### config.mk
export PLATFORM = ihp-sg13g2
export DESIGN_NAME = count_event_monitor_flat
export DESIGN_NICKNAME = d
export VERILOG_FILES = /design/src/rtl/count_mon_pkg.sv /design/src/rtl/count_event_monitor_if.sv /design/src/rtl/evt_fifo.sv /design/src/rtl/count_event_monitor.sv /design/src/flat_wrapper.sv
export SDC_FILE = /design/constraint.sdc
export NUM_CORES = 1
export LEC_CHECK = 0
export BUFFER_PORTS_ARGS = -buffer_cell sg13g2_buf_2
export CAP_MARGIN = 15
export CORE_UTILIZATION = 30
export CTS_CLUSTER_DIAMETER = 100
export CTS_CLUSTER_SIZE = 7
export DETAILED_ROUTE_END_ITERATION = 16
export GPL_TIMING_DRIVEN = 0
export HOLD_SLACK_MARGIN = 0.1
export PLACE_DENSITY = 0.56
export SETUP_SLACK_MARGIN = 0.1
export SLEW_MARGIN = 20
export SYNTH_ARGS = -nofsm -noshare
export SYNTH_HDL_FRONTEND = slang
export SYNTH_SLANG_ARGS = --single-unit
export TNS_END_PERCENT = 20
### constraint.sdc
create_clock -name clk -period 4.3 [get_ports clk]
set_input_delay 1.075 -clock clk [delete_from_list [all_inputs] [get_ports clk]]
set_output_delay 1.075 -clock clk [all_outputs]
set_load 0.05 [all_outputs]
### src/rtl/count_mon_pkg.sv
// rtl/count_mon_pkg.sv - shared event codes, direction states and FIFO entry type
package count_mon_pkg;

  typedef enum logic [2:0] {
    EVT_NONE     = 3'd0,
    EVT_WRAP_UP  = 3'd1,
    EVT_WRAP_DN  = 3'd2,
    EVT_DIR_UP   = 3'd3,
    EVT_DIR_DN   = 3'd4,
    EVT_CROSS_HI = 3'd5,
    EVT_CROSS_LO = 3'd6,
    EVT_JUMP     = 3'd7
  } evt_code_t;

  typedef enum logic [1:0] {
    ST_IDLE = 2'd0,
    ST_UP   = 2'd1,
    ST_DOWN = 2'd2
  } dir_t;

  // Entry carries the widest supported count; the FIFO stores only code + W bits.
  localparam int CNT_MAX_W = 64;

  typedef struct packed {
    evt_code_t              code;
    logic [CNT_MAX_W-1:0]   count;
  } evt_entry_t;

endpackage

### src/rtl/count_event_monitor_if.sv
// rtl/count_event_monitor_if.sv - event stream handshake between monitor and consumer
interface count_event_monitor_if
  import count_mon_pkg::*;
#(
  parameter int W = 32
);
  logic           evt_valid;
  logic           evt_ready;
  evt_code_t      evt_code;
  logic [W-1:0]   evt_count;

  modport master (output evt_valid, output evt_code, output evt_count, input evt_ready);
  modport slave  (input evt_valid, input evt_code, input evt_count, output evt_ready);
endinterface

### src/rtl/evt_fifo.sv
// rtl/evt_fifo.sv - synchronous event queue with registered valid and drop-on-full
module evt_fifo #(
  parameter int DEPTH = 4,
  parameter int DW    = 35
) (
  input  logic          clk,
  input  logic          rst,
  input  logic          push,
  input  logic [DW-1:0] push_data,
  input  logic          pop,
  output logic          out_valid,
  output logic [DW-1:0] out_data,
  output logic          full,
  output logic          drop
);
  localparam int AW = $clog2(DEPTH);

  logic [DW-1:0] mem [DEPTH];
  logic [AW-1:0] wr_ptr, rd_ptr;
  logic [AW:0]   occ, occ_next;
  logic          do_push, do_pop;

  // A pop frees the slot the simultaneous push needs, so full+pop still accepts.
  assign full     = (occ == (AW+1)'(DEPTH));
  assign do_pop   = pop && out_valid;
  assign do_push  = push && (!full || do_pop);
  assign drop     = push && !do_push;
  assign occ_next = occ + (AW+1)'(do_push) - (AW+1)'(do_pop);
  assign out_data = mem[rd_ptr];

  always_ff @(posedge clk or posedge rst) begin
    if (rst) begin
      for (int i = 0; i < DEPTH; i++) mem[i] <= '0;
      wr_ptr    <= '0;
      rd_ptr    <= '0;
      occ       <= '0;
      out_valid <= 1'b0;
    end else begin
      if (do_push) begin
        mem[wr_ptr] <= push_data;
        wr_ptr      <= wr_ptr + AW'(1);
      end
      if (do_pop) rd_ptr <= rd_ptr + AW'(1);
      occ       <= occ_next;
      out_valid <= (occ_next != '0);
    end
  end
endmodule

### src/rtl/count_event_monitor.sv
// rtl/count_event_monitor.sv - detects wraps, direction changes, threshold crossings and jumps on a counter
// Optional COUNT_MON_STATS_EN adds a saturating drop_cnt output.
module count_event_monitor
  import count_mon_pkg::*;
#(
  parameter int W     = 32,
  parameter int DEPTH = 4
) (
  input  logic                   clk,
  input  logic                   rst,
  input  logic [W-1:0]           count,
  input  logic [W-1:0]           thresh_hi,
  input  logic [W-1:0]           thresh_lo,
  count_event_monitor_if.master  evt,
  output dir_t                   dir,
  output logic                   ovf
`ifdef COUNT_MON_STATS_EN
  ,
  output logic [7:0]             drop_cnt
`endif
);
  logic [W-1:0] prev, d;
  logic         primed;
  logic         up_step, dn_step, jump;
  logic         wrap_up, wrap_dn, cross_hi, cross_lo;
  evt_code_t    code;
  evt_entry_t   ent;
  logic         push, pop, full, drop, head_valid;
  logic [W+2:0] head;
  logic         unused_ent_bits;

  always_comb begin
    d        = count - prev;
    up_step  = (d == W'(1));
    dn_step  = (d == '1);
    jump     = (d != '0) && !up_step && !dn_step;
    wrap_up  = (prev == '1) && (count == '0);
    wrap_dn  = (prev == '0) && (count == '1);
    cross_hi = (prev < thresh_hi) && (count >= thresh_hi);
    cross_lo = (prev > thresh_lo) && (count <= thresh_lo);

    code = EVT_NONE;
    if (jump)                          code = EVT_JUMP;
    else if (wrap_up)                  code = EVT_WRAP_UP;
    else if (wrap_dn)                  code = EVT_WRAP_DN;
    else if (dir == ST_DOWN && up_step) code = EVT_DIR_UP;
    else if (dir == ST_UP && dn_step)   code = EVT_DIR_DN;
    else if (cross_hi)                 code = EVT_CROSS_HI;
    else if (cross_lo)                 code = EVT_CROSS_LO;

    ent.code  = code;
    ent.count = CNT_MAX_W'(count);
  end

  assign unused_ent_bits = ^ent.count;
  assign push = primed && (code != EVT_NONE);
  assign pop  = head_valid && evt.evt_ready;

  // Direction FSM; the first edge after reset only loads prev.
  always_ff @(posedge clk or posedge rst) begin
    if (rst) begin
      prev   <= '0;
      primed <= 1'b0;
      dir    <= ST_IDLE;
    end else begin
      prev   <= count;
      primed <= 1'b1;
      if (primed) begin
        if (jump)         dir <= ST_IDLE;
        else if (up_step) dir <= ST_UP;
        else if (dn_step) dir <= ST_DOWN;
      end
    end
  end

  evt_fifo #(
    .DEPTH (DEPTH),
    .DW    (W + 3)
  ) u_fifo (
    .clk       (clk),
    .rst       (rst),
    .push      (push),
    .push_data ({ent.code, ent.count[W-1:0]}),
    .pop       (pop),
    .out_valid (head_valid),
    .out_data  (head),
    .full      (full),
    .drop      (drop)
  );

  assign evt.evt_valid = head_valid;
  assign evt.evt_code  = evt_code_t'(head[W+2:W]);
  assign evt.evt_count = head[W-1:0];

  always_ff @(posedge clk or posedge rst) begin
    if (rst)       ovf <= 1'b0;
    else if (drop) ovf <= 1'b1;
  end

`ifdef COUNT_MON_STATS_EN
  always_ff @(posedge clk or posedge rst) begin
    if (rst)                           drop_cnt <= 8'd0;
    else if (drop && drop_cnt != 8'hFF) drop_cnt <= drop_cnt + 8'd1;
  end
`endif
endmodule

### src/flat_wrapper.sv
// flat-port wrapper written by rule: the top's interface ports become plain ports
module count_event_monitor_flat import count_mon_pkg::*;
#(
  parameter int W     = 32,
  parameter int DEPTH = 4
)
  (clk, rst, count, thresh_hi, thresh_lo, dir, ovf, evt_evt_valid, evt_evt_code, evt_evt_count, evt_evt_ready);
  count_event_monitor_if #(.W(W)) evt_i ();
  input  logic clk;
  input  logic rst;
  input  logic [W-1:0] count;
  input  logic [W-1:0] thresh_hi;
  input  logic [W-1:0] thresh_lo;
  output dir_t dir;
  output logic ovf;
  output wire logic [$bits(evt_i.evt_valid)-1:0] evt_evt_valid;
  output wire logic [$bits(evt_i.evt_code)-1:0] evt_evt_code;
  output wire logic [$bits(evt_i.evt_count)-1:0] evt_evt_count;
  input wire logic [$bits(evt_i.evt_ready)-1:0] evt_evt_ready;
  assign evt_evt_valid = evt_i.evt_valid;
  assign evt_evt_code = evt_i.evt_code;
  assign evt_evt_count = evt_i.evt_count;
  assign evt_i.evt_ready = evt_evt_ready;
  count_event_monitor #(.W(W), .DEPTH(DEPTH)) u_core (.clk(clk), .rst(rst), .count(count), .thresh_hi(thresh_hi), .thresh_lo(thresh_lo), .evt(evt_i), .dir(dir), .ovf(ovf));
endmodule
**Word-level counts from Yosys, hierarchy flattened**

Index checks and enable logic that the tools add are counted.

- Order comparisons: 7
- $add $sub $neg: 5
- Mux-type cells: 16
- Reduce and logical (&&, ||, !) cells: 26
- Bitwise gates (word level): 2
- Equality and inequality tests: 7

Operator list:

| operator | count |
|---|---|
| bitwise mux 140 bit | 1 |
| two-way mux 35 bit | 3 |
| equality test 32 bit (second input constant) | 3 |
| binary-select mux 35 bit (select 2 bit) | 1 |
| demux 35 bit (select 2 bit) | 1 |
| zero test 32 bit | 2 |
| equality test 32 x 1 -> 1 bit (second input constant) | 1 |
| >= comparator 32 bit | 1 |
| > comparator 32 bit | 1 |
| less-or-equal comparator 32 bit | 1 |
| < comparator 32 bit | 1 |
| nonzero test 32 bit | 1 |
| subtractor 32 bit | 1 |
| two-way mux 3 bit | 7 |
| logical AND 1 bit | 14 |
| nonzero test 3 bit | 3 |
| >= comparator 3 bit (second input constant) | 2 |
| two-way mux 2 bit | 3 |
| inverter 2 -> 3 bit | 2 |
| adder 2 x 1 -> 2 bit (second input constant) | 2 |
| zero test 1 bit | 4 |
| adder 3 x 1 -> 3 bit | 1 |
| equality test 3 bit (second input constant) | 1 |
| < comparator 3 x 1 -> 1 bit (second input constant) | 1 |
| other kinds (5) | 5 |

- Bits in registers: 184
- Logic and storage cells: 75

**Logic depth before layout (Yosys ltp)**

Gate-level depths: netlist of the first run.

- Depth after elaboration: 15
- Mapped depth: 24
- Gate-level depth less buffers: 13

**By module**

A second synthesis of the first run with hierarchy kept.

- Cells, all modules: 1503
- Area, all modules: 24145.0 um^2

Modules (own cells, without submodules):

| module | instances | area each (um^2) | cells each | seq. area each (um^2) |
|---|---|---|---|---|
| evt_fifo | 1 | 12196.4 | 390 | 7250.3 |
| count_event_monitor | 1 | 11948.6 | 1113 | 1763.6 |

**Worst setup path after synthesis of the first run**

No wires, ideal clock.

- Kind: input to register
- From: input port count[0]
- To: register u_core.u_fifo.mem[133] (netlist name)
- Library setup time: 0.120 ns
- Data arrival time: 3.379 ns
- Cell stages on the path: 22
- Path slack: 0.801 ns
- Cell sequence: buf_2 nor2b_2 buf_8 a221oi_1 buf_4 or2_1 buf_1 a21oi_1 xor2_1 or4_1 or4_1 nor4_2 and4_1 buf_2 nand3_1 buf_4 a21oi_2 buf_8 nor4_2 buf_8 buf_16 mux2_1

- Word-level cells in the longest chain between the ends: 12
- Elaborated cells on any way between the ends: 28
- Those cells by class: add/sub: 1; order compare: 2; eq/ne: 3; mux: 7; reduce/logical: 15

RTL lines:

| element | line | RTL |
|---|---|---|
| from (decl) | flat_wrapper.sv:11 | `input logic [W-1:0] count;` |
| branches (longest 8 deep; another with subtractor 32 bit) | n/a |  |
| two-way mux 3 bit (*) | count_event_monitor.sv:43 | `if (jump) code = EVT_JUMP;` |
| nonzero test 3 bit (*) | count_event_monitor.sv:56 | `assign push = primed && (code != EVT_NONE);` |
| logical AND 1 bit (*) | count_event_monitor.sv:56 |  |
| logical AND 1 bit (*) | evt_fifo.sv:26 | `assign do_push = push && (!full \|\| do_pop);` |
| to (signal, indexed assignment) | evt_fifo.sv:40 | `mem[wr_ptr] <= push_data;` |
| to (decl) | evt_fifo.sv:18 | `logic [DW-1:0] mem [DEPTH];` |

Mark *: on every way between the ends.
A chain may end at the register's enable or synchronous reset.

**Worst setup path after layout of the first run**

- From: input port count[6]
- To: register u_core.u_fifo.mem[24] (netlist name)

The elaborated chain is that of the path after synthesis.

==> results of run 1 <==
## registers in the layout, summed over array words and instances (netlist names)
register / cells
u_core.ovf: 1
u_core.u_fifo.rd_ptr: 2
u_core.u_fifo.mem: 140
u_core.u_fifo.wr_ptr: 2
u_core.u_fifo.occ: 3
u_core.prev: 32
u_core.primed: 1
u_core.dir: 2
u_core.u_fifo.out_valid: 1
## worst max-delay path, stage by stage
cell and delay [ns]:
buf_2 0.06, buf_4 0.08, buf_2 0.14, nand2b_1 0.06, buf_1 0.18, a21oi_1 0.13, a21o_1 0.15, a22oi_1 0.09
buf_2 0.12, and2_1 0.09, buf_2 0.09, mux2_1 0.18, or4_1 0.22, nor4_2 0.22, and4_1 0.21, buf_2 0.09
nand3_1 0.07, buf_4 0.10, a21oi_2 0.09, buf_8 0.10, buf_4 0.11, nor4_2 0.06, buf_8 0.10, buf_2 0.10
buf_16 0.08, buf_4 0.11, mux2_1 0.15
## synthesized netlist by cell type, drive strengths merged (12+ instances only)
cell type / count
or2: 20
or4: 17
dfrbpq: 184
and4: 13
nand2: 96
nor2: 104
and3: 12
xnor2: 42
a21o: 23
a22oi: 28
o21ai: 105
nand2b: 114
nor3: 41
xor2: 56
buf: 236
nand3: 61
a221oi: 57
mux4: 35
a21oi: 82
mux2: 151
nor2b: 93
and2: 21
inv: 69
nand4: 60
nor4: 62
## where the power goes
group	switching, W	total [W]	internal, W
clock	0.000674	0.00233	0.00166
sequential	0.000218	0.00341	0.00319
combinational	0.00159	0.00304	0.00145
## metal layers
metal,vias to the layer above,global-route usage,routed length (µm)
Metal5,-,0.00142,529
Metal4,25,0.00205,3130
Metal3,505,0.166,40800
Metal2,6909,0.186,35600
Metal1,7094,-,-
## per-stage QoR
stage                     instances  setup TNS (ns)   util  instance area, µm²
after floorplan                1800               0      -               27700
after global placement         1899               0  0.312               28600
after detailed placement       2014          -67.57  0.321               29400
after CTS                      2077               0  0.347               31800
after global routing           2098               0  0.351               32200
final                          2098               0  0.351               32200
## final timing paths
path                                     start                     to  slack [ns]  cells past startpoint
worst min register to register      u_core.ovf             u_core.ovf        0.29                      1
worst max register to register  u_core.prev[0]  u_core.u_fifo.mem[24]        0.62                     28
worst min-delay path                u_core.ovf             u_core.ovf        0.29                      1
max in group asynchronous                  rst  u_core.u_fifo.mem[46]        1.82                      7
min in group asynchronous                  rst         u_core.prev[0]        1.47                      4
worst max-delay path                  count[6]  u_core.u_fifo.mem[24]        0.21                     27
## area by class of cell
cell class	instances	area, µm²
fillers	5926	59600
plain buffers	236	2800
flip-flops and latches	184	9010
repair buffers	241	2070
multi-input cells	1310	15600
inverters	69	386
tie cells	1	7.26
clock inverters	8	43.5
clock buffers	49	2220
## cells by family after synthesis
family | after synthesis | share of synthesized area
flip-flops | 184 | 0.325
AO/OA/AOI/OAI | 295 | 0.113
XOR/XNOR | 98 | 0.0513
buffers and inverters | 305 | 0.115
AND/OR/NAND/NOR | 731 | 0.248
multiplexers | 186 | 0.147
other | 1 | 0.000262
## what timing repair did
item,in CTS,in global routing
hold buffers,0,0
gates resized for setup,21,36
pin swaps,6,19
setup buffers,6,21
setup endpoints to repair,108,100
==> key figures, run 1 <==
Floorplan
  – Die H: 339 µm
  – Die Area: 115,000 µm²
  – Number of I/O pins: 138
  – Starting Density: 0.302
  – Core area: 91,700 µm²
  – Die X: 339 µm
  – FP Rows: 80
  – Well-Tap Cells: 0

STA
  – Fin. max-slew vios: 0
  – Final-report hold violation count: 0
  – Fin crit share: 0.951
  – Max Freq: 244 MHz
  – Max-fanout violation count: 1
  – Clock skew: 0.0241 ns
  – Unrepaired setup endpoints after global routing: true
  – Final setup margin: 0.209 ns
  – Hold WS: 0.287 ns
  – Slew HR: 0.790
  – Count of final setup violators: 0
  – Slew @ Worst Pin: 0.526 ns
  – Period minus WS final: 4.09 ns

Placed design
  – Post-place setup slack: -0.757 ns
  – Port bufs: 99
  – DPL Wire Length: 66,200 µm
  – Placer Congestion: 0.549

GRT
  – Total GRT Usage: 0.0886
  – Total gr overflow: 0
  – Initial antenna violation count: 0
  – Largest net degree at the start of global routing: 17
  – First-pass GRT wire length: 115,000 µm
  – Vias in the first global route: 14,900

Clocking
  – Clock net sink count: 184
  – Worst skew pair latency: 0.31 ns
  – CTS tree: built
  – Max Root-Sink Buffers: 3
  – Clock-pin slew on the worst setup and hold paths: 0.02 ns
  – Clk root buf: buf_16
  – Clock H-tree levels: 5
  – Total CTS buffers: 49

Critical path
  – CP required: 4.49 ns
  – Critical path arrival: 4.28 ns
  – Crit. End Element: register
  – CP Launch Type: input pin
  – Worst Path Max Fanout: 8
  – Kind of critical path: input pin to register

Power
  – Worst VDD drop: 4.27 mV
  – Pwr/cell area: 273 nW/µm²
  – Final total power: 0.00878 W
  – Leakage: 3930 nW

Detailed routing
  – DRC viols: 0
  – 1st-pass router iterations: 5
  – Avg Vias per Cell: 6.93
  – Wire per inst: 38.2 µm
  – Initial DRC count: 957
  – Post-DRT Antenna Nets: 0
  – Routed wire length: 80,100 µm
  – Via count: 14,500

Final layout
  – Commonest non-fill, non-tap cell in the layout: buf_1
  – Nets: 2,191
  – Most frequent cells in the layout: 226 x buf_1, 184 x dfrbpq_1, 173 x buf_2
  – Share of cells above drive strength 1: 0.163
  – Area delta synth->final: 16.1%
  – Diode count: 0

Run status
  – Status: finished, violations left
  – Failing checks: max-fanout violations

Synth
  – Part of the Yosys area used for sequential elements: 0.325
  – Top cell type's share of synthesized area: 0.325
  – Syn. warnings: 1
  – Post-synthesis instance total: 1,800
  – Synth cell types: 42
  – Post-Syn Area: 27,700 µm²
  – Area contributors post-synth: dfrbpq_1 33%, mux2_1 9.9%, mux4_1 4.8%
  – Mean Syn Cell Area: 15.4 µm²
  – Top_reg_cell synth: dfrbpq_1
  – Dominant cell type by area after synthesis: dfrbpq_1
  – #FFs+latches synth: 184
  – Net Count, Synth: 1,899

Hold path
  – Hold WC Path Type: register to register

Flow run
  – Max Cap Violations: 0
Power figures use the tool's default switching activity.
==> inputs of run 2 (changes only) <==
--- a/config.mk
+++ b/config.mk
@@ -7,6 +7,7 @@
 export LEC_CHECK = 0
 export BUFFER_PORTS_ARGS = -buffer_cell sg13g2_buf_2
 export CAP_MARGIN = 15
+export CORE_MARGIN = 18
 export CORE_UTILIZATION = 30
 export CTS_CLUSTER_DIAMETER = 100
 export CTS_CLUSTER_SIZE = 7
==> key figures, run 2 (synthesis gave the netlist of run 1 again) <==
Clocking
  – Clock net sink count: 184 (unchanged)
  – CTS tree: built
  – Clock H-tree levels: 5 (unchanged)
  – Clk root buf: buf_16
  – Total CTS buffers: 49 (unchanged)
  – Clock-pin slew on the worst setup and hold paths: 0.02 ns (about the same)
  – Hold-fix buffers at CTS: 0 (unchanged)
  – Worst skew pair latency: 0.31 ns (about the same)
  – Max Root-Sink Buffers: 3 (unchanged)

STA
  – Slew @ Worst Pin: 0.529 ns (+0.00338 ns)
  – Period minus WS final: 4.19 ns (+0.0962 ns)
  – Hold WS: 0.279 ns (-0.00794 ns)
  – Max-fanout violation count: 1 (unchanged)
  – Fin. max-slew vios: 0 (unchanged)
  – Count of final setup violators: 0 (unchanged)
  – Clock skew: 0.0149 ns (-0.00923 ns)
  – Fin crit share: 0.974 (+0.0224)
  – Unrepaired setup endpoints after global routing: true
  – Slew HR: 0.789 (-0.00135)
  – Final setup margin: 0.113 ns (-0.0962 ns)
  – Max Freq: 239 MHz (-2.3%)
  – Final-report hold violation count: 0 (unchanged)

Floorplan
  – Die X: 340 µm (+0.30%)
  – Well-Tap Cells: 0 (unchanged)
  – FP Rows: 80 (unchanged)
  – Core area: 91,700 µm² (unchanged)
  – Starting Density: 0.302 (unchanged)
  – Die H: 340 µm (+0.30%)
  – Die Area: 116,000 µm² (+0.59%)
  – Number of I/O pins: 138 (unchanged)

Detailed routing
  – DRC viols: 0 (unchanged)
  – Avg Vias per Cell: 7.00 (+1.0%)
  – Via count: 14,700 (+0.92%)
  – Metal4 routed WL: 3420 µm (+9.4%)
  – Routed wire length: 80,400 µm (+0.42%)
  – Wire per inst: 38.4 µm (+0.51%)
  – 1st-pass router iterations: 6 (+1)
  – WL Metal2: 35,900 µm (+0.74%)
  – Metal3 routed WL: 40,800 µm (about the same)
  – Initial DRC count: 895 (-6.5%)
  – Post-DRT Antenna Nets: 0 (unchanged)

Final layout
  – Most frequent cells in the layout: 227 x buf_1, 184 x dfrbpq_1, 171 x buf_2
  – Area delta synth->final: 15.9%
  – Number of flip-flops in the largest register: 140 (unchanged)
  – Nets: 2,189 (-0.091%)
  – Diode count: 0 (unchanged)
  – Share of cells above drive strength 1: 0.159 (-0.00366)
  – Biggest regs: u_core.u_fifo.mem (140), u_core.prev (32), u_core.u_fifo.occ (3)
  – Fin area: 32,100 µm² (-0.20%)
  – Commonest non-fill, non-tap cell in the layout: buf_1
  – Fin util: 0.350 (-0.000712)
  – Biggest register: u_core.u_fifo.mem

Hold path
  – Hold WC Path Type: register to register

Critical path
  – Kind of critical path: input pin to register
  – Worst Path Max Fanout: 8 (unchanged)
  – Beginning of the critical path: count[9]
  – R2R depth: 26 (-7.1%)
  – Worst flop-to-flop path startpoint: u_core.prev[0]
  – Crit. End Element: register
  – Critical path arrival: 4.37 ns (+0.09 ns)
  – Reg2Reg Setup Slack: 0.58 ns (-0.04 ns)
  – Critical path endpoint: u_core.u_fifo.mem[14]
  – CP required: 4.48 ns (about the same)
  – FF-to-FF End: u_core.u_fifo.mem[119]
  – CP Launch Type: input pin

GRT
  – Total gr overflow: 0 (unchanged)
  – Initial antenna violation count: 0 (unchanged)
  – Vias in the first global route: 14,700 (-1.6%)
  – Total GRT Usage: 0.0890 (+0.000361)
  – Largest net degree at the start of global routing: 17 (unchanged)
  – First-pass GRT wire length: 116,000 µm (+0.65%)

Run status
  – Status: finished, violations left
  – Failing checks: max-fanout violations

Power
  – Leakage: 3940 nW (+0.24%)
  – Part of the power in registers: 0.388 (about the same)
  – Internal Pwr Total: 0.00630 W (about the same)
  – Clock share of power: 0.266 (about the same)
  – Gate power share: 0.346 (about the same)
  – P_sw: 0.00250 W (+0.95%)
  – Pwr/cell area: 274 nW/µm² (+0.44%)
  – Final total power: 0.00880 W (+0.23%)
  – Worst VDD drop: 6.61 mV (+55%)
  – Sw Ratio: 0.284 (+0.00200)

Placed design
  – Post-place setup slack: -0.821 ns (-0.0634 ns)
  – Placer Congestion: 0.552 (+0.55%)
  – Port bufs: 99 (unchanged)
  – DP Area: 29,400 µm² (unchanged)
  – DPL Wire Length: 66,400 µm (+0.20%)

Flow run
  – Max Cap Violations: 0 (unchanged)
-- run 2: cell count changes in the layout (fill, tap and decap cells not counted), sizes merged --
cell  delta
buf      -2
-- run 2: power by group through the flow --
stage,Clock (W),Sequential [W],Combinational [W]
2_1_floorplan,0,0.00336,0.00225
3_3_place_gp,0,0.00341,0.00292
3_5_place_dp,0,0.00342,0.00301
4_1_cts,0.00235,0.00341,0.00305
5_1_grt,0.00243,0.00346,0.00325
6_report,0.00234,0.00342,0.00305
-- run 2: per-layer routing --
layer / part of all wire / GRT usage / up-vias
Metal1: - / - / 7086
Metal2: 0.45 / 0.190 / 7014
Metal3: 0.51 / 0.165 / 544
Metal4: 0.043 / 0.00281 / 22
Metal5: 0.0034 / 0.000323 / -
-- run 2: critical path: stages --
cell,delay (ns)
buf_2,0.09
buf_4,0.13
buf_2,0.16
nor2b_1,0.13
nor4_2,0.20
nand4_1,0.26
a21oi_2,0.18
nor2_1,0.06
buf_2,0.12
a221oi_1,0.17
o21ai_1,0.09
buf_1,0.11
nor4_1,0.20
and4_1,0.20
buf_2,0.09
nand3_1,0.07
buf_4,0.10
a21oi_2,0.10
buf_8,0.11
buf_2,0.14
nor4_2,0.07
buf_8,0.11
buf_16,0.09
buf_4,0.13
mux2_1,0.15
-- run 2: repair_timing --
| action | CTS | global route |
|---|---|---|
| resized for setup | 18 | 29 |
| setup endpoints to repair | 129 | 96 |
| setup buffers | 8 | 17 |
| hold endpoints to repair | 0 | 0 |
| pin swaps | 5 | 14 |
-- run 2: worst min-delay path by stage --
stage | to | depth (start not counted) | start
6_report | u_core.ovf | 1 | u_core.ovf
3_3_place_gp | u_core.ovf | 1 | u_core.ovf
5_1_grt | u_core.ovf | 1 | u_core.ovf
4_1_cts | u_core.ovf | 1 | u_core.ovf
3_5_place_dp | u_core.ovf | 1 | u_core.ovf
2_1_floorplan | u_core.u_fifo.wr_ptr[0] | 1 | u_core.u_fifo.wr_ptr[0]
-- run 2: layout make-up --
class / instances / area, µm²
fillers: 5909 / 59600
multi-input cells: 1310 / 15600
flip-flops and latches: 184 / 9010
plain buffers: 236 / 2800
clock buffers: 49 / 2220
repair buffers: 239 / 2040
inverters: 69 / 386
clock inverters: 8 / 43.5
tie cells: 1 / 7.26
-- run 2: stage by stage --
stage | std cells | setup TNS (ns)
2_1_floorplan | 1800 | 0
5_1_grt | 2096 | 0
3_3_place_gp | 1899 | 0
4_1_cts | 2079 | 0
6_report | 2096 | 0
3_5_place_dp | 2014 | -75.27
==> inputs of run 3 (changes only) <==
--- a/config.mk
+++ b/config.mk
@@ -5,6 +5,7 @@
 export SDC_FILE = /design/constraint.sdc
 export NUM_CORES = 1
 export LEC_CHECK = 0
+export ABC_AREA = 1
 export BUFFER_PORTS_ARGS = -buffer_cell sg13g2_buf_2
 export CAP_MARGIN = 15
 export CORE_MARGIN = 18
@@ -12,9 +13,8 @@
 export CTS_CLUSTER_DIAMETER = 100
 export CTS_CLUSTER_SIZE = 7
 export DETAILED_ROUTE_END_ITERATION = 16
-export GPL_TIMING_DRIVEN = 0
 export HOLD_SLACK_MARGIN = 0.1
-export PLACE_DENSITY = 0.56
+export PLACE_DENSITY = 0.57
 export SETUP_SLACK_MARGIN = 0.1
 export SLEW_MARGIN = 20
 export SYNTH_ARGS = -nofsm -noshare
==> key figures, run 3 <==
Synth
  – Most common cell in the netlist: nor2_1
  – Synth cell types: 35 (-17%)
  – Top cell type's share of synthesized area: 0.404 (+0.0791)
  – Post-Syn Area: 22,300 µm² (-20%)
  – Synth cell count leaders: 332 x nor2_1, 194 x nand2_1, 184 x dfrbpq_1, 180 x inv_1, 177 x a21oi_1
  – Post-synthesis instance total: 1,636 (-9.1%)
  – Part of the Yosys area used for sequential elements: 0.404 (+0.0791)
  – Mean Syn Cell Area: 13.6 µm² (-11%)
  – Dominant cell type by area after synthesis: dfrbpq_1
  – Area contributors post-synth: dfrbpq_1 40%, nor2_1 11%, a21oi_1 7.2%
  – Net Count, Synth: 1,735 (-8.6%)
  – Top_reg_cell synth: dfrbpq_1
  – Syn. warnings: 1 (unchanged)
  – #FFs+latches synth: 184 (unchanged)

Clocking
  – CTS tree: built
  – Clk root buf: buf_8
  – Hold-fix buffers at CTS: 0 (unchanged)
  – Total CTS buffers: 49 (unchanged)
  – Clock-pin slew on the worst setup and hold paths: 0.03 ns (about the same)
  – Clock net sink count: 184 (unchanged)
  – Max Root-Sink Buffers: 3 (unchanged)
  – Clock H-tree levels: 5 (unchanged)
  – Worst skew pair latency: 0.39 ns (+0.08 ns)

STA
  – Slew HR: 0.842 (+0.0531)
  – Fin crit share: 1.09 (+0.121)
  – Max Freq: 212 MHz (-11%)
  – Clock skew: 0.0211 ns (+0.00626 ns)
  – Count of final setup violators: 146 (+146)
  – Hold WS: 0.284 ns (+0.00462 ns)
  – Slew @ Worst Pin: 0.396 ns (-0.133 ns)
  – Unrepaired setup endpoints after global routing: true
  – Fin. max-slew vios: 0 (unchanged)
  – Max-fanout violation count: 1 (unchanged)
  – Period minus WS final: 4.71 ns (+0.520 ns)
  – Final-report hold violation count: 0 (unchanged)
  – Final setup margin: -0.406 ns (-0.520 ns)

GRT
  – Largest net degree at the start of global routing: 17 (unchanged)
  – Total gr overflow: 0 (unchanged)
  – First-pass GRT wire length: 88,600 µm (-24%)
  – Total GRT Usage: 0.0797 (-0.00931)
  – Initial antenna violation count: 0 (unchanged)
  – Vias in the first global route: 13,000 (-12%)

Final layout
  – Area delta synth->final: 26.1%
  – Multi-input logic area: 11,400 µm² (-27%)
  – Fin util: 0.385 (+0.0349)
  – Commonest non-fill, non-tap cell in the layout: buf_1
  – Number of flip-flops in the largest register: 140 (unchanged)
  – Reg area: 9010 µm² (unchanged)
  – Nets: 2,221 (+1.5%)
  – Finished Layout Cells: 2,128 (+1.5%)
  – Filler instances: 4,717 (-20%)
  – Most frequent cells in the layout: 297 x buf_1, 259 x nor2_1, 187 x inv_1
  – Biggest regs: u_core.u_fifo.mem (140), u_core.prev (32), u_core.u_fifo.occ (3)
  – Biggest register: u_core.u_fifo.mem
  – Share of cells above drive strength 1: 0.234 (+0.0751)
  – Diode count: 0 (unchanged)

Floorplan
  – Well-Tap Cells: 0 (unchanged)
  – Number of I/O pins: 138 (unchanged)
  – FP Rows: 71 (-11%)
  – Die X: 309 µm (-9.2%)
  – Core area: 73,000 µm² (-20%)
  – Die Area: 95,200 µm² (-18%)
  – Starting Density: 0.305 (+0.00316)
  – Die H: 309 µm (-9.2%)

Detailed routing
  – Metal3 routed WL: 28,100 µm (-31%)
  – Post-DRT Antenna Nets: 0 (unchanged)
  – WL Metal2: 28,400 µm (-21%)
  – Initial DRC count: 706 (-21%)
  – DRC viols: 0 (unchanged)
  – Avg Vias per Cell: 5.98 (-15%)
  – Via count: 12,700 (-13%)
  – Metal4 routed WL: 2110 µm (-38%)
  – 1st-pass router iterations: 5 (-1)
  – Routed wire length: 58,600 µm (-27%)
  – Wire per inst: 27.5 µm (-28%)

Critical path
  – Most used cell, CP: nand3_1
  – Crit. End Element: register
  – Slowest CP cell: a21o_2
  – CP required: 4.56 ns (+0.08 ns)
  – Worst stage delay on the critical path: 0.17 ns (-0.09 ns)
  – Kind of critical path: input pin to register
  – Worst flop-to-flop path startpoint: u_core.prev[3]
  – Critical path arrival: 4.96 ns (+0.59 ns)
  – Worst Path Max Fanout: 4 (-4)
  – CP Launch Type: input pin
  – Beginning of the critical path: count[1]

Power
  – Worst VDD drop: 3.72 mV (-44%)
  – Clock share of power: 0.213 (-0.053)
  – Sw Ratio: 0.329 (+0.0446)
  – P_sw: 0.00263 W (+5.0%)
  – Leakage: 2980 nW (-24%)
  – Pwr/cell area: 284 nW/µm² (+3.7%)
  – Gate power share: 0.363 (+0.017)
  – Part of the power in registers: 0.424 (+0.036)
  – Internal Pwr Total: 0.00536 W (-15%)

Run status
  – Status: finished, violations left
  – Failing checks: max-fanout violations, negative setup slack

Flow run
  – Max Cap Violations: 0 (unchanged)

Placed design
  – Post-place setup slack: -0.735 ns (+0.0860 ns)
  – Placer Congestion: 0.524 (-5.1%)
  – DPL Wire Length: 46,000 µm (-31%)
  – Post-Place Cells: 1,966 (-2.4%)
  – Port bufs: 137 (+38%)

Hold path
  – Hold WC Path Type: register to register
  – Min-delay src: u_core.ovf
-- run 3: cell count changes in the layout (fill, tap and decap cells not counted), moves of 88 or more --
| cell | before | now |
|---|---|---|
| nor2_1 | 101 | 259 |
| mux2_1 | 151 | 8 |
| inv_1 | 73 | 187 |
| nor2_2 | 3 | 95 |
| nand2b_1 | 112 | 22 |
| a21oi_1 | 75 | 163 |
-- run 3: power groups by stage --
stage               registers (W)  logic, W  clock network (W)
finish                    0.00339   0.00290            0.00170
global route              0.00344   0.00321            0.00181
CTS                       0.00338   0.00282            0.00172
detailed placement        0.00337   0.00266                  0
global placement          0.00337   0.00262                  0
floorplan                 0.00332   0.00192                  0
-- run 3: what timing repair did --
action	4_1_cts	5_1_grt
setup buffers	79	26
cloned	0	0
setup endpoints to repair	146	147
pin swaps	24	35
resized for setup	90	75
-- run 3: critical path: cells and delay by family --
kind	cells	cell delay, ns
and+or+nand+nor	34	2.67
AOI/OAI and AO/OA	2	0.22
buffers and inverters	13	0.84
muxes	1	0.13
-- run 3: kinds of logic (layout without fill, tap and decap cells) --
| family | Yosys count | count (layout) | synth area share |
|---|---|---|---|
| buffers and inverters | 258 | 750 | 0.105 |
| AND/OR/NAND/NOR | 764 | 764 | 0.280 |
| flip-flops | 184 | 184 | 0.404 |
| multiplexers | 8 | 8 | 0.00651 |
| AO/OA/AOI/OAI | 401 | 401 | 0.191 |
| other | 1 | 1 | 0.000326 |
| XOR/XNOR | 20 | 20 | 0.0130 |
-- run 3: path summary, 6_finish.rpt --
check / slack, ns / depth (start not counted) / end
max in group asynchronous: 2.25 / 6 / u_core.u_fifo.mem[131]
min: 0.28 / 2 / u_core.ovf
max: -0.41 / 50 / u_core.u_fifo.mem[103]
min in group asynchronous: 1.08 / 2 / u_core.u_fifo.mem[82]
max reg2reg: 0.10 / 48 / u_core.u_fifo.mem[103]
min reg2reg: 0.28 / 2 / u_core.ovf
-- run 3: layout make-up --
cell class	count	share of cell area
inverters	198	0.0421
clock buffers	49	0.0535
flip-flops and latches	184	0.321
multi-input cells	1193	0.405
clock inverters	8	0.00155
repair buffers	495	0.177
tie cells	1	0.000258
-- run 3: metal layers --
metal / vias to the layer above / part of all wire / global-route usage
Metal1: 6570 / - / -
Metal2: 5810 / 0.48 / 0.180
Metal3: 347 / 0.48 / 0.141
Metal4: 0 / 0.036 / 0.000671
Metal5: - / 0 / 0
-- run 3: stage by stage --
| stage | setup TNS [ns] | power, W | area (µm²) |
|---|---|---|---|
| detailed placement | -96.61 | 0.00603 | 24800 |
| CTS | -15.35 | 0.00792 | 27500 |
| floorplan | -33.95 | 0.00523 | 22400 |
| global placement | -77.53 | 0.00599 | 24800 |
| global route | -100.13 | 0.00845 | 28100 |
| finish | -44.91 | 0.00799 | 28100 |
